==> src/rtl/game_pkg.sv <==
// game_pkg: shared types and constants for the game score controller.
//   state_e    - game state encoding (ATTRACT=0, PLAY=1, DYING=2, OVER=3)
//   DigitW     - width of one BCD digit
//   BlankDigit - digit code the scoreboard generator renders as blank
//   bcd_inc    - saturating two-digit BCD increment
package game_pkg;

  typedef enum logic [1:0] {
    StAttract = 2'd0,
    StPlay    = 2'd1,
    StDying   = 2'd2,
    StOver    = 2'd3
  } state_e;

  localparam int unsigned DigitW = 4;
  localparam logic [DigitW-1:0] BlankDigit = 4'd15;

  // {tens, units} + 1 in BCD; 99 sticks at 99.
  function automatic logic [7:0] bcd_inc(input logic [7:0] v);
    if (v == 8'h99) begin
      return v;
    end else if (v[3:0] == 4'd9) begin
      return {v[7:4] + 4'd1, 4'd0};
    end else begin
      return {v[7:4], v[3:0] + 4'd1};
    end
  endfunction

endpackage

==> src/rtl/rr_arbiter.sv <==
// rr_arbiter: round-robin arbiter, at most one grant per cycle.
//   i_clk   - clock
//   i_rst_n - synchronous active-low reset (pointer back to 0)
//   i_en    - grants allowed this cycle
//   i_req   - N request bits
//   o_gnt   - one-hot grant (all zero when idle or disabled)
// The pointer holds the index where the next search starts; it moves to
// one past the granted source.
module rr_arbiter #(
  parameter int unsigned N = 4
) (
  input  logic         i_clk,
  input  logic         i_rst_n,
  input  logic         i_en,
  input  logic [N-1:0] i_req,
  output logic [N-1:0] o_gnt
);

  localparam int unsigned PtrW = (N > 1) ? $clog2(N) : 1;

  logic [PtrW-1:0] r_ptr;
  logic [PtrW-1:0] w_ptr_d;
  logic [PtrW-1:0] w_idx;
  logic [PtrW-1:0] w_j;
  logic [PtrW:0]   w_sum;
  logic            w_found;

  always_comb begin
    o_gnt   = '0;
    w_found = 1'b0;
    w_idx   = '0;
    w_sum   = '0;
    w_j     = '0;
    for (int i = 0; i < int'(N); i++) begin
      // (ptr + i) mod N without a divider
      w_sum = {1'b0, r_ptr} + (PtrW + 1)'(i);
      if (w_sum >= (PtrW + 1)'(N)) begin
        w_sum = w_sum - (PtrW + 1)'(N);
      end
      w_j = w_sum[PtrW-1:0];
      if (i_en && !w_found && i_req[w_j]) begin
        w_found    = 1'b1;
        w_idx      = w_j;
        o_gnt[w_j] = 1'b1;
      end
    end
  end

  always_comb begin
    w_ptr_d = r_ptr;
    if (w_found) begin
      w_ptr_d = (w_idx == PtrW'(N - 1)) ? '0 : w_idx + 1'b1;
    end
  end

  always_ff @(posedge i_clk) begin
    if (!i_rst_n) begin
      r_ptr <= '0;
    end else begin
      r_ptr <= w_ptr_d;
    end
  end

endmodule

==> src/rtl/game_score_ctrl.sv <==
// game_score_ctrl: owns score/lives and the game state machine.
//   clk         - system clock
//   reset       - synchronous active-low reset
//   vsync       - frame sync; rising edge is the frame tick
//   start       - start button level
//   score_req   - one-cycle score pulses, one per requester
//   die         - one-cycle life-lost pulse
//   score0/1    - displayed score units/tens (BCD), updated on tick only
//   lives       - displayed lives (BCD), updated on tick only
//   state       - game state
//   play_en     - high in PLAY
//   lives_blank - flash control for the lives digit while dying
module game_score_ctrl
  import game_pkg::*;
#(
  parameter int unsigned NSRC         = 4,
  parameter int unsigned START_LIVES  = 3,
  parameter int unsigned DEATH_FRAMES = 64
) (
  input  logic              clk,
  input  logic              reset,
  input  logic              vsync,
  input  logic              start,
  input  logic [NSRC-1:0]   score_req,
  input  logic              die,
  output logic [DigitW-1:0] score0,
  output logic [DigitW-1:0] score1,
  output logic [DigitW-1:0] lives,
  output logic [1:0]        state,
  output logic              play_en,
  output logic              lives_blank
);

  localparam logic [DigitW-1:0] StartLives = DigitW'(START_LIVES);
  localparam logic [7:0]        DeathCnt   = 8'(DEATH_FRAMES);

  state_e            r_state, w_state_d;
  logic              r_play_en;
  logic              r_vsync_q;
  logic [NSRC-1:0]   r_pend, w_pend_d;
  logic [7:0]        r_wscore, w_wscore_d;  // {tens, units}
  logic [DigitW-1:0] r_wlives, w_wlives_d;
  logic [7:0]        r_fcnt, w_fcnt_d;
  logic [DigitW-1:0] r_score0, r_score1, r_lives;
  logic [NSRC-1:0]   w_gnt;
  logic              w_tick;
  logic              w_play;

  assign w_tick = vsync & ~r_vsync_q;
  assign w_play = (r_state == StPlay);

  rr_arbiter #(
    .N(NSRC)
  ) u_arb (
    .i_clk  (clk),
    .i_rst_n(reset),
    .i_en   (w_play),
    .i_req  (r_pend),
    .o_gnt  (w_gnt)
  );

  always_comb begin
    w_state_d  = r_state;
    w_wscore_d = r_wscore;
    w_wlives_d = r_wlives;
    w_fcnt_d   = r_fcnt;
    w_pend_d   = '0;  // pending requests only survive in PLAY
    unique case (r_state)
      StAttract, StOver: begin
        if (start) begin
          w_wscore_d = '0;
          w_wlives_d = StartLives;
          w_state_d  = StPlay;
        end
      end
      StPlay: begin
        // a same-cycle request re-arms a bit that is being granted
        w_pend_d = (r_pend & ~w_gnt) | score_req;
        if (|w_gnt) begin
          w_wscore_d = bcd_inc(r_wscore);
        end
        if (die) begin
          w_wlives_d = r_wlives - 4'd1;
          if (r_wlives == 4'd1) begin
            w_state_d = StOver;
          end else begin
            w_state_d = StDying;
            w_fcnt_d  = DeathCnt;
          end
        end
      end
      StDying: begin
        if (r_fcnt == '0) begin
          w_state_d = StPlay;
        end else if (w_tick) begin
          w_fcnt_d = r_fcnt - 8'd1;
        end
      end
    endcase
  end

  always_ff @(posedge clk) begin
    if (!reset) begin
      r_state   <= StAttract;
      r_play_en <= 1'b0;
      r_vsync_q <= 1'b0;
      r_pend    <= '0;
      r_wscore  <= '0;
      r_wlives  <= StartLives;
      r_fcnt    <= '0;
      r_score0  <= '0;
      r_score1  <= '0;
      r_lives   <= StartLives;
    end else begin
      r_state   <= w_state_d;
      r_play_en <= (w_state_d == StPlay);
      r_vsync_q <= vsync;
      r_pend    <= w_pend_d;
      r_wscore  <= w_wscore_d;
      r_wlives  <= w_wlives_d;
      r_fcnt    <= w_fcnt_d;
      // display samples the work registers as they were before this edge
      if (w_tick) begin
        r_score0 <= r_wscore[3:0];
        r_score1 <= r_wscore[7:4];
        r_lives  <= r_wlives;
      end
    end
  end

  assign score0      = r_score0;
  assign score1      = r_score1;
  assign lives       = r_lives;
  assign state       = r_state;
  assign play_en     = r_play_en;
  assign lives_blank = (r_state == StDying) & r_fcnt[3];

endmodule

==> config.mk <==
export PLATFORM = asap7
export DESIGN_NAME = game_score_ctrl
export DESIGN_NICKNAME = d
export VERILOG_FILES = /design/src/rtl/game_pkg.sv /design/src/rtl/rr_arbiter.sv /design/src/rtl/game_score_ctrl.sv
export SDC_FILE = /design/constraint.sdc
export NUM_CORES = 1
export LEC_CHECK = 0
export ABC_AREA = 0
export BUFFER_PORTS_ARGS = -buffer_cell BUFx2_ASAP7_75t_R
export CORE_ASPECT_RATIO = 1.2
export CORE_UTILIZATION = 48
export CORNER = TC
export DETAILED_ROUTE_END_ITERATION = 10
export PLACE_DENSITY_LB_ADDON = 0.25
export SYNTH_ARGS = -nofsm -noshare
export SYNTH_HDL_FRONTEND = slang
export SYNTH_SLANG_ARGS = --single-unit
export TNS_END_PERCENT = 5
==> constraint.sdc <==
# times in ps, capacitances in fF
create_clock -name clk -period 310 [get_ports clk]
set_clock_uncertainty 15 [all_clocks]
set_input_delay 31 -clock clk [delete_from_list [all_inputs] [get_ports clk]]
set_output_delay 31 -clock clk [all_outputs]
set_load 2 [all_outputs]
==> impl_metrics.json, run 1 <==
{
  "grt_overflow": 0,
  "die_y_um": 11.7,
  "hold_path.class": "in2reg",
  "final_max_slew_viol_count": 0,
  "endpoint_kind": "register",
  "path_clk_slew_ps": 43,
  "synth_top_area_share_pct": 32.2,
  "syn-instance-count": 314,
  "yosysMostFrequentCell": "INVx1",
  "cts_buffer_depth": 2,
  "maxCapViolations": 0,
  "ys_top_cells_by_count": "INVx1, DFFHQNx1, AND3x1, NAND2x1, AO21x1",
  "worstSetupPathType": "reg2reg",
  "place_congestion": 0.541,
  "startpoint_type": "register",
  "cts_tree": "built",
  "viasPerCell": 6.77,
  "cp_top_family": "compound AO/OA/AOI/OAI gates",
  "core_area_sq_um": 76.0,
  "wl_per_cell_um": 1.62,
  "wl_m2_um": 284,
  "crit_slowest_cell": "DFFHQNx1",
  "via_count": 3048,
  "fmax_mhz": 3200,
  "num_rows": 35,
  "cp.buffers_inverters": 2,
  "fill_cells": 424,
  "period_minus_slack_ps": 312,
  "drtIter0Drc": 101,
  "synth_area_sq_um": 38.0,
  "grt_pass1_vias": 2882,
  "ys_top_cells_by_area": "DFFHQNx1, AND3x1, OA211x2, NAND2x1, INVx1",
  "synth_warnings": 1,
  "final-hold-violation-count": 0,
  "grt_pass1_wl_um": 1250,
  "synth-async-reset-ratio_pct": 0,
  "power.leakage_nw": 45.5,
  "drc": 0,
  "cp.arrival_ps": 340,
  "synth_top_area_cell": "DFFHQNx1",
  "avgSynthCellArea_sq_um": 0.121,
  "setup_viol": 1,
  "portBuffers": 24,
  "drive_gt1_share_pct": 38.9,
  "violations": "negative setup slack",
  "outcome": "finished, violations left",
  "die_w_um": 10.1,
  "cts_buffers": 5,
  "cts-root-buf": "BUFx2",
  "start_util_pct": 50.0,
  "wl_m4_um": 44,
  "stdcell_count": 450,
  "peakVddDrop_uv": 3020,
  "n_antenna_cell": 0,
  "clk_latency_ps": 56,
  "ys.flop_type": "DFFHQNx1",
  "dpl.hpwl_um": 544,
  "power-per-cell-area_nw_per_um2": 9500,
  "grt_max_degree": 47,
  "required_ps": 338,
  "grt_usage_pct": 7.94,
  "totalWireLength_um": 731,
  "synth_cell_types": 38,
  "r2r_slack_ps": -2,
  "cp_cell_sequence": "BUFx3 > NOR2x2 > AO22x1 > OR4x1 > BUFx3 > AO31x2 > AOI22x1 > AO33x2",
  "tightestPinTransition_ps": 104,
  "synth_nets": 323,
  "fin_tns_setup_ps": -2.18,
  "cts.htree.levels": 2,
  "cts_sinks": 42,
  "holdWs_ps": 3.67,
  "area_growth_pct": 21.1,
  "dp.cells": 429,
  "rsz0062_at_grt": "yes",
  "die-area_sq_um": 119,
  "max_slew_margin_pct": 67.4,
  "cpPeakStageDelay_ps": 74,
  "ys_seq_elements": 42,
  "period_share_pct": 101,
  "antenna_left": 0,
  "crit_path_frequent_cell": "BUFx3",
  "io_pins": 25,
  "fin_ws_ps": -2.18,
  "dr.pass1.iters": 4,
  "m3_length_um": 382,
  "cp_max_fo": 5,
  "synth_seq_area_share_pct": 32.2,
  "fin_nets": 388
}
[metrics by stage]
stage / area [sq um] / total power, mW / setup WS [ps] / util, %
2_1_floorplan: 38.1 / 0.285 / 2.75 / -
5_1_grt: 46.0 / 0.450 / -8.99 / 60.5
4_1_cts: 45.9 / 0.436 / 0.603 / 60.3
3_5_place_dp: 43.8 / 0.315 / -5.86 / 57.6
3_3_place_gp: 43.8 / 0.314 / -1.44 / 57.6
6_report: 46.0 / 0.437 / -2.18 / 60.5
[registers in the layout, summed over array words and instances, names as in the netlist]
signal	count
r_wlives	4
r_vsync_q	1
lives	4
r_wscore	8
u_arb.r_ptr	2
play_en	1
score1	4
r_pend	4
r_fcnt	8
score0	4
state	2
[cell usage in the layout (no fill, tap or decap), types with 2 or more instances in the layout]
| master | instances |
|---|---|
| AND4x1 | 8 |
| BUFx3 | 33 |
| AO31x2 | 2 |
| AND5x1 | 4 |
| BUFx6f | 6 |
| AO22x1 | 2 |
| AND2x2 | 16 |
| OA211x2 | 19 |
| AOI21x1 | 4 |
| OA21x2 | 8 |
| AO33x2 | 2 |
| AOI211x1 | 2 |
| OAI21x1 | 6 |
| OR3x1 | 13 |
| INVx1 | 44 |
| AO21x1 | 21 |
| NOR2x1 | 9 |
| AO221x1 | 4 |
| AOI22x1 | 4 |
| OA31x2 | 3 |
| DFFHQNx1 | 42 |
| NAND2x1 | 23 |
| OR2x2 | 2 |
| BUFx4f | 2 |
| AO32x1 | 7 |
| AND3x1 | 29 |
| BUFx2 | 40 |
| OR4x1 | 9 |
[worst min-delay path, delay by kind of cell]
kind	cells	cell delay [ps]
buf+inv	1	21
simple gates	2	44
[per-layer routing]
layer | global-route usage, % | up-vias | share of wire [%]
M1 | - | 1252 | -
M2 | 17.8 | 1639 | 39
M3 | 16.8 | 132 | 52
M4 | 1.39 | 25 | 6.0
M5 | 2.49 | 0 | 2.9
M6 | 0 | 0 | 0
M7 | 0 | - | 0
[path summary, 6_finish.rpt]
| kind | cells past startpoint | start | endpoint |
|---|---|---|---|
| max | 8 | u_arb.r_ptr[0] | r_pend[2] |
| min | 3 | start | play_en |
| max reg2reg | 8 | u_arb.r_ptr[0] | r_pend[2] |
| min reg2reg | 2 | lives[0] | lives[0] |
[report_power, final]
group	leakage [nW]	switching (mW)	internal, mW
registers	9.29	0.00710	0.169
logic	34.7	0.0677	0.0690
clock network	1.50	0.0562	0.0676
total	45.5	0.131	0.306
[cells by family (layout without fill, tap and decap cells)]
kind of cell,count (synthesis),count (layout),synth area share [%]
AOI/OAI and AO/OA,87,87,27.6
xor gates and xnor gates,1,1,0.422
adders and majority gates,1,1,0.345
buffers and inverters,64,130,10.5
and+or+nand+nor,119,119,28.8
DFF,42,42,32.2
[layout make-up]
cell class / instances / area [sq um] / area share, %
Sequential cell: 42 / 12.2 / 26.6
Inverter: 47 / 2.26 / 4.91
Tap cell: 70 / 2.04 / 4.44
Clock buffer: 8 / 1.12 / 2.44
Multi-Input combinational cell: 208 / 21.9 / 47.6
Timing Repair Buffer: 75 / 6.43 / 14.0
[what timing repair did]
item | in CTS | in global routing
endpoints found under the setup margin | 10 | 11
pin swaps | 0 | 9
setup buffers | 1 | 0
cloned | 0 | 1
hold endpoints to repair | 10 | 0
hold buffers | 11 | 0
gates resized for setup | 3 | 3
(Power assumes the default switching activity.)
==> run 2: changes to the inputs <==
- SYNTH_HIERARCHICAL: default -> 1
- SYNTH_MINIMUM_KEEP_SIZE: default -> 0
==> run 2 against run 1 <==
The run still ends with negative setup slack unresolved; setup slack got worse by 110 ps; design area increased by 0.19%; wire length decreased by 8.6%.
==> impl_metrics.json, run 2 <==
{
  "r2r_start": "u_arb/r_ptr[0]",
  "top_regs": "r_fcnt x8, r_wscore x8",
  "io_pins": 25,
  "fmax_mhz": 2360,
  "antenna_left": 0,
  "endpoint_kind": "register",
  "cp.arrival_ps": 454,
  "setup_viol": 13,
  "final_cell_mix": "DFFHQNx1, BUFx2, INVx1, BUFx3, NAND2x1",
  "grt_overflow": 0,
  "core_area_sq_um": 76.0,
  "cp_max_fo": 8,
  "final_area_sq_um": 46.1,
  "final-hold-violation-count": 0,
  "hold_path.class": "in2reg",
  "mostFrequentLayoutCell": "DFFHQNx1",
  "synthAdderAreaFrac_pct": 0.348,
  "path_clk_slew_ps": 39,
  "synth-xor-area-share_pct": 0.850,
  "power-per-cell-area_nw_per_um2": 10400,
  "grt_max_degree": 23,
  "maxCapViolations": 0,
  "die_y_um": 11.7,
  "grt_pass1_vias": 2610,
  "place_congestion": 0.575,
  "r2r_slack_ps": -115,
  "synth-async-reset-ratio_pct": 0,
  "final_max_slew_viol_count": 0,
  "startpoint_type": "register",
  "dpl.hpwl_um": 512,
  "area_growth_pct": 22.1,
  "drive_gt1_share_pct": 45.0,
  "synth_cell_types": 46,
  "clk_latency_ps": 56,
  "min_from": "die",
  "die-area_sq_um": 118,
  "die_w_um": 10.1,
  "cp_cell_sequence": "BUFx6f > OR2x6 > OAI21x1 > AOI211x1 > AO31x2 > OR3x2 > INVx2 > NOR2x1 > OR4x1 > OA21x2 > AOI21x1 > AND3x1",
  "switching_share_pct": 31.0,
  "period_share_pct": 137,
  "viasPerCell": 6.38,
  "portBuffers": 24,
  "synth_top_area_cell": "DFFHQNx1",
  "ys_top_cells_by_count": "DFFHQNx1, INVx1, NAND2x1, OA211x2",
  "synth_area_sq_um": 37.7,
  "synth_top_area_share_pct": 32.5,
  "cts.htree.levels": 2,
  "worstRegToRegCells": 12,
  "cp.buffers_inverters": 2,
  "p_int_mw": 0.332,
  "synthSimpleGateAreaFrac_pct": 28.2,
  "wl_per_cell_um": 1.55,
  "p_seq_share_pct": 37.1,
  "start_util_pct": 49.6,
  "cts_tree": "built",
  "syn-instance-count": 293,
  "synth-compound-area-share_pct": 29.5,
  "dpl-instance-area_sq_um": 43.6,
  "r2r-end": "r_wscore[3]",
  "crit_slowest_cell": "DFFHQNx1",
  "drc": 0,
  "switchingPower_mw": 0.149,
  "max_slew_margin_pct": 74.0,
  "power.leakage_nw": 45.1,
  "cts_sinks": 42,
  "finalPower_mw": 0.481,
  "avgSynthCellArea_sq_um": 0.129,
  "synth_seq_area_share_pct": 32.5,
  "stdcell_count": 432,
  "required_ps": 340,
  "ys_seq_elements": 42,
  "dp.cells": 411,
  "cts_buffers": 5,
  "cp_top_family": "simple AND/OR/NAND/NOR gates",
  "min_path_cells": 3,
  "yosysMostFrequentCell": "DFFHQNx1",
  "peakVddDrop_uv": 3460,
  "synth_warnings": 33,
  "totalWireLength_um": 668,
  "combinationalPowerShare_pct": 37.7,
  "grt_pass1_wl_um": 1100,
  "min_to": "r_wlives[1]",
  "ys_top_cells_by_area": "DFFHQNx1, OA211x2, NAND2x1, INVx1, AO31x2",
  "ys.flop_type": "DFFHQNx1",
  "rsz0062_at_grt": "yes",
  "cpPeakStageDelay_ps": 60,
  "grt_usage_pct": 7.07,
  "dr.pass1.iters": 4,
  "clock_power_share_pct": 25.3,
  "tightestPinTransition_ps": 83.2,
  "worstSetupPathType": "reg2reg",
  "period_minus_slack_ps": 425,
  "synth_comb_area_leader": "compound AO/OA/AOI/OAI gates",
  "worst-path-stages": 12,
  "fin_nets": 370,
  "synth_nets": 302,
  "fin_ws_ps": -115,
  "cts-root-buf": "BUFx2",
  "cts_buffer_depth": 2,
  "n_antenna_cell": 0,
  "num_rows": 35,
  "drtIter0Drc": 66,
  "via_count": 2757,
  "violations": "negative setup slack",
  "finish.utilization_pct": 60.6,
  "outcome": "finished, violations left",
  "holdWs_ps": 4.24
}
-- run 2: cell count changes after synthesis, moves of 5 or more --
| cell | change |
|---|---|
| AND3x1 | -16 |
| AO21x1 | -7 |
| AO31x2 | +5 |
| AOI21x1 | +5 |
| INVx1 | -7 |
| OA21x2 | +7 |
-- run 2: stage by stage --
step | TNS, ps | worst slack (ps)
finish | -989 | -115
global route | -1107 | -126
CTS | -976 | -114
detailed placement | -1033 | -118
global placement | -944 | -111
floorplan | -1224 | -139
-- run 2: worst min-delay path: stages --
cell	delay, ps
BUFx2	19
AND4x1	33
OAI21x1	10
-- run 2: repair_timing --
item / in CTS / in global routing
pin swaps: 16 / 10
setup buffers: 1 / 1
setup endpoints to repair: 13 / 13
hold buffers: 11 / 0
resized for setup: 5 / 3
endpoints found under the hold margin: 7 / 0
-- run 2: worst max path at each step --
stage | startpoint | endpoint | slack (ps)
floorplan | state[0] | r_wscore[1] | -139
global placement | u_arb/r_ptr[0] | r_wscore[1] | -111
detailed placement | u_arb/r_ptr[0] | r_wscore[1] | -118
CTS | u_arb/r_ptr[0] | r_wscore[6] | -114
global route | u_arb/r_ptr[0] | r_wscore[3] | -126
finish | u_arb/r_ptr[0] | r_wscore[3] | -115
-- run 2: cell families (layout without fill, tap and decap cells) --
| logic type | count (synthesis) | count (layout) |
|---|---|---|
| compound gates | 87 | 87 |
| buf+inv | 55 | 124 |
| xor+xnor | 2 | 2 |
| simple gates | 106 | 106 |
| fa+ha+maj | 1 | 1 |
| flops | 42 | 42 |
-- run 2: metal layers --
layer  wire length [um]  track usage (%)  vias to the layer above
M1                    -                -                     1164
M3                  369             16.3                       91
M7                    0                0                        -
M5                   12             1.64                        0
M6                    0                0                        0
M4                   41             2.14                       21
M2                  245             13.9                     1481
-- run 2: power by group through the flow --
stage | logic, mW | clock network [mW] | registers [mW]
finish | 0.181 | 0.122 | 0.178
global route | 0.188 | 0.127 | 0.179
detailed placement | 0.173 | 0 | 0.186
global placement | 0.172 | 0 | 0.185
floorplan | 0.131 | 0 | 0.185
CTS | 0.178 | 0.122 | 0.178
-- run 2: area by class of cell --
cell class / instances / area (sq um)
Clock buffer: 8 / 1.12
Fill cell: 391 / 30.0
Inverter: 43 / 2.16
Multi-Input combinational cell: 196 / 22.4
Sequential cell: 42 / 12.2
Tap cell: 70 / 2.04
Timing Repair Buffer: 73 / 6.11
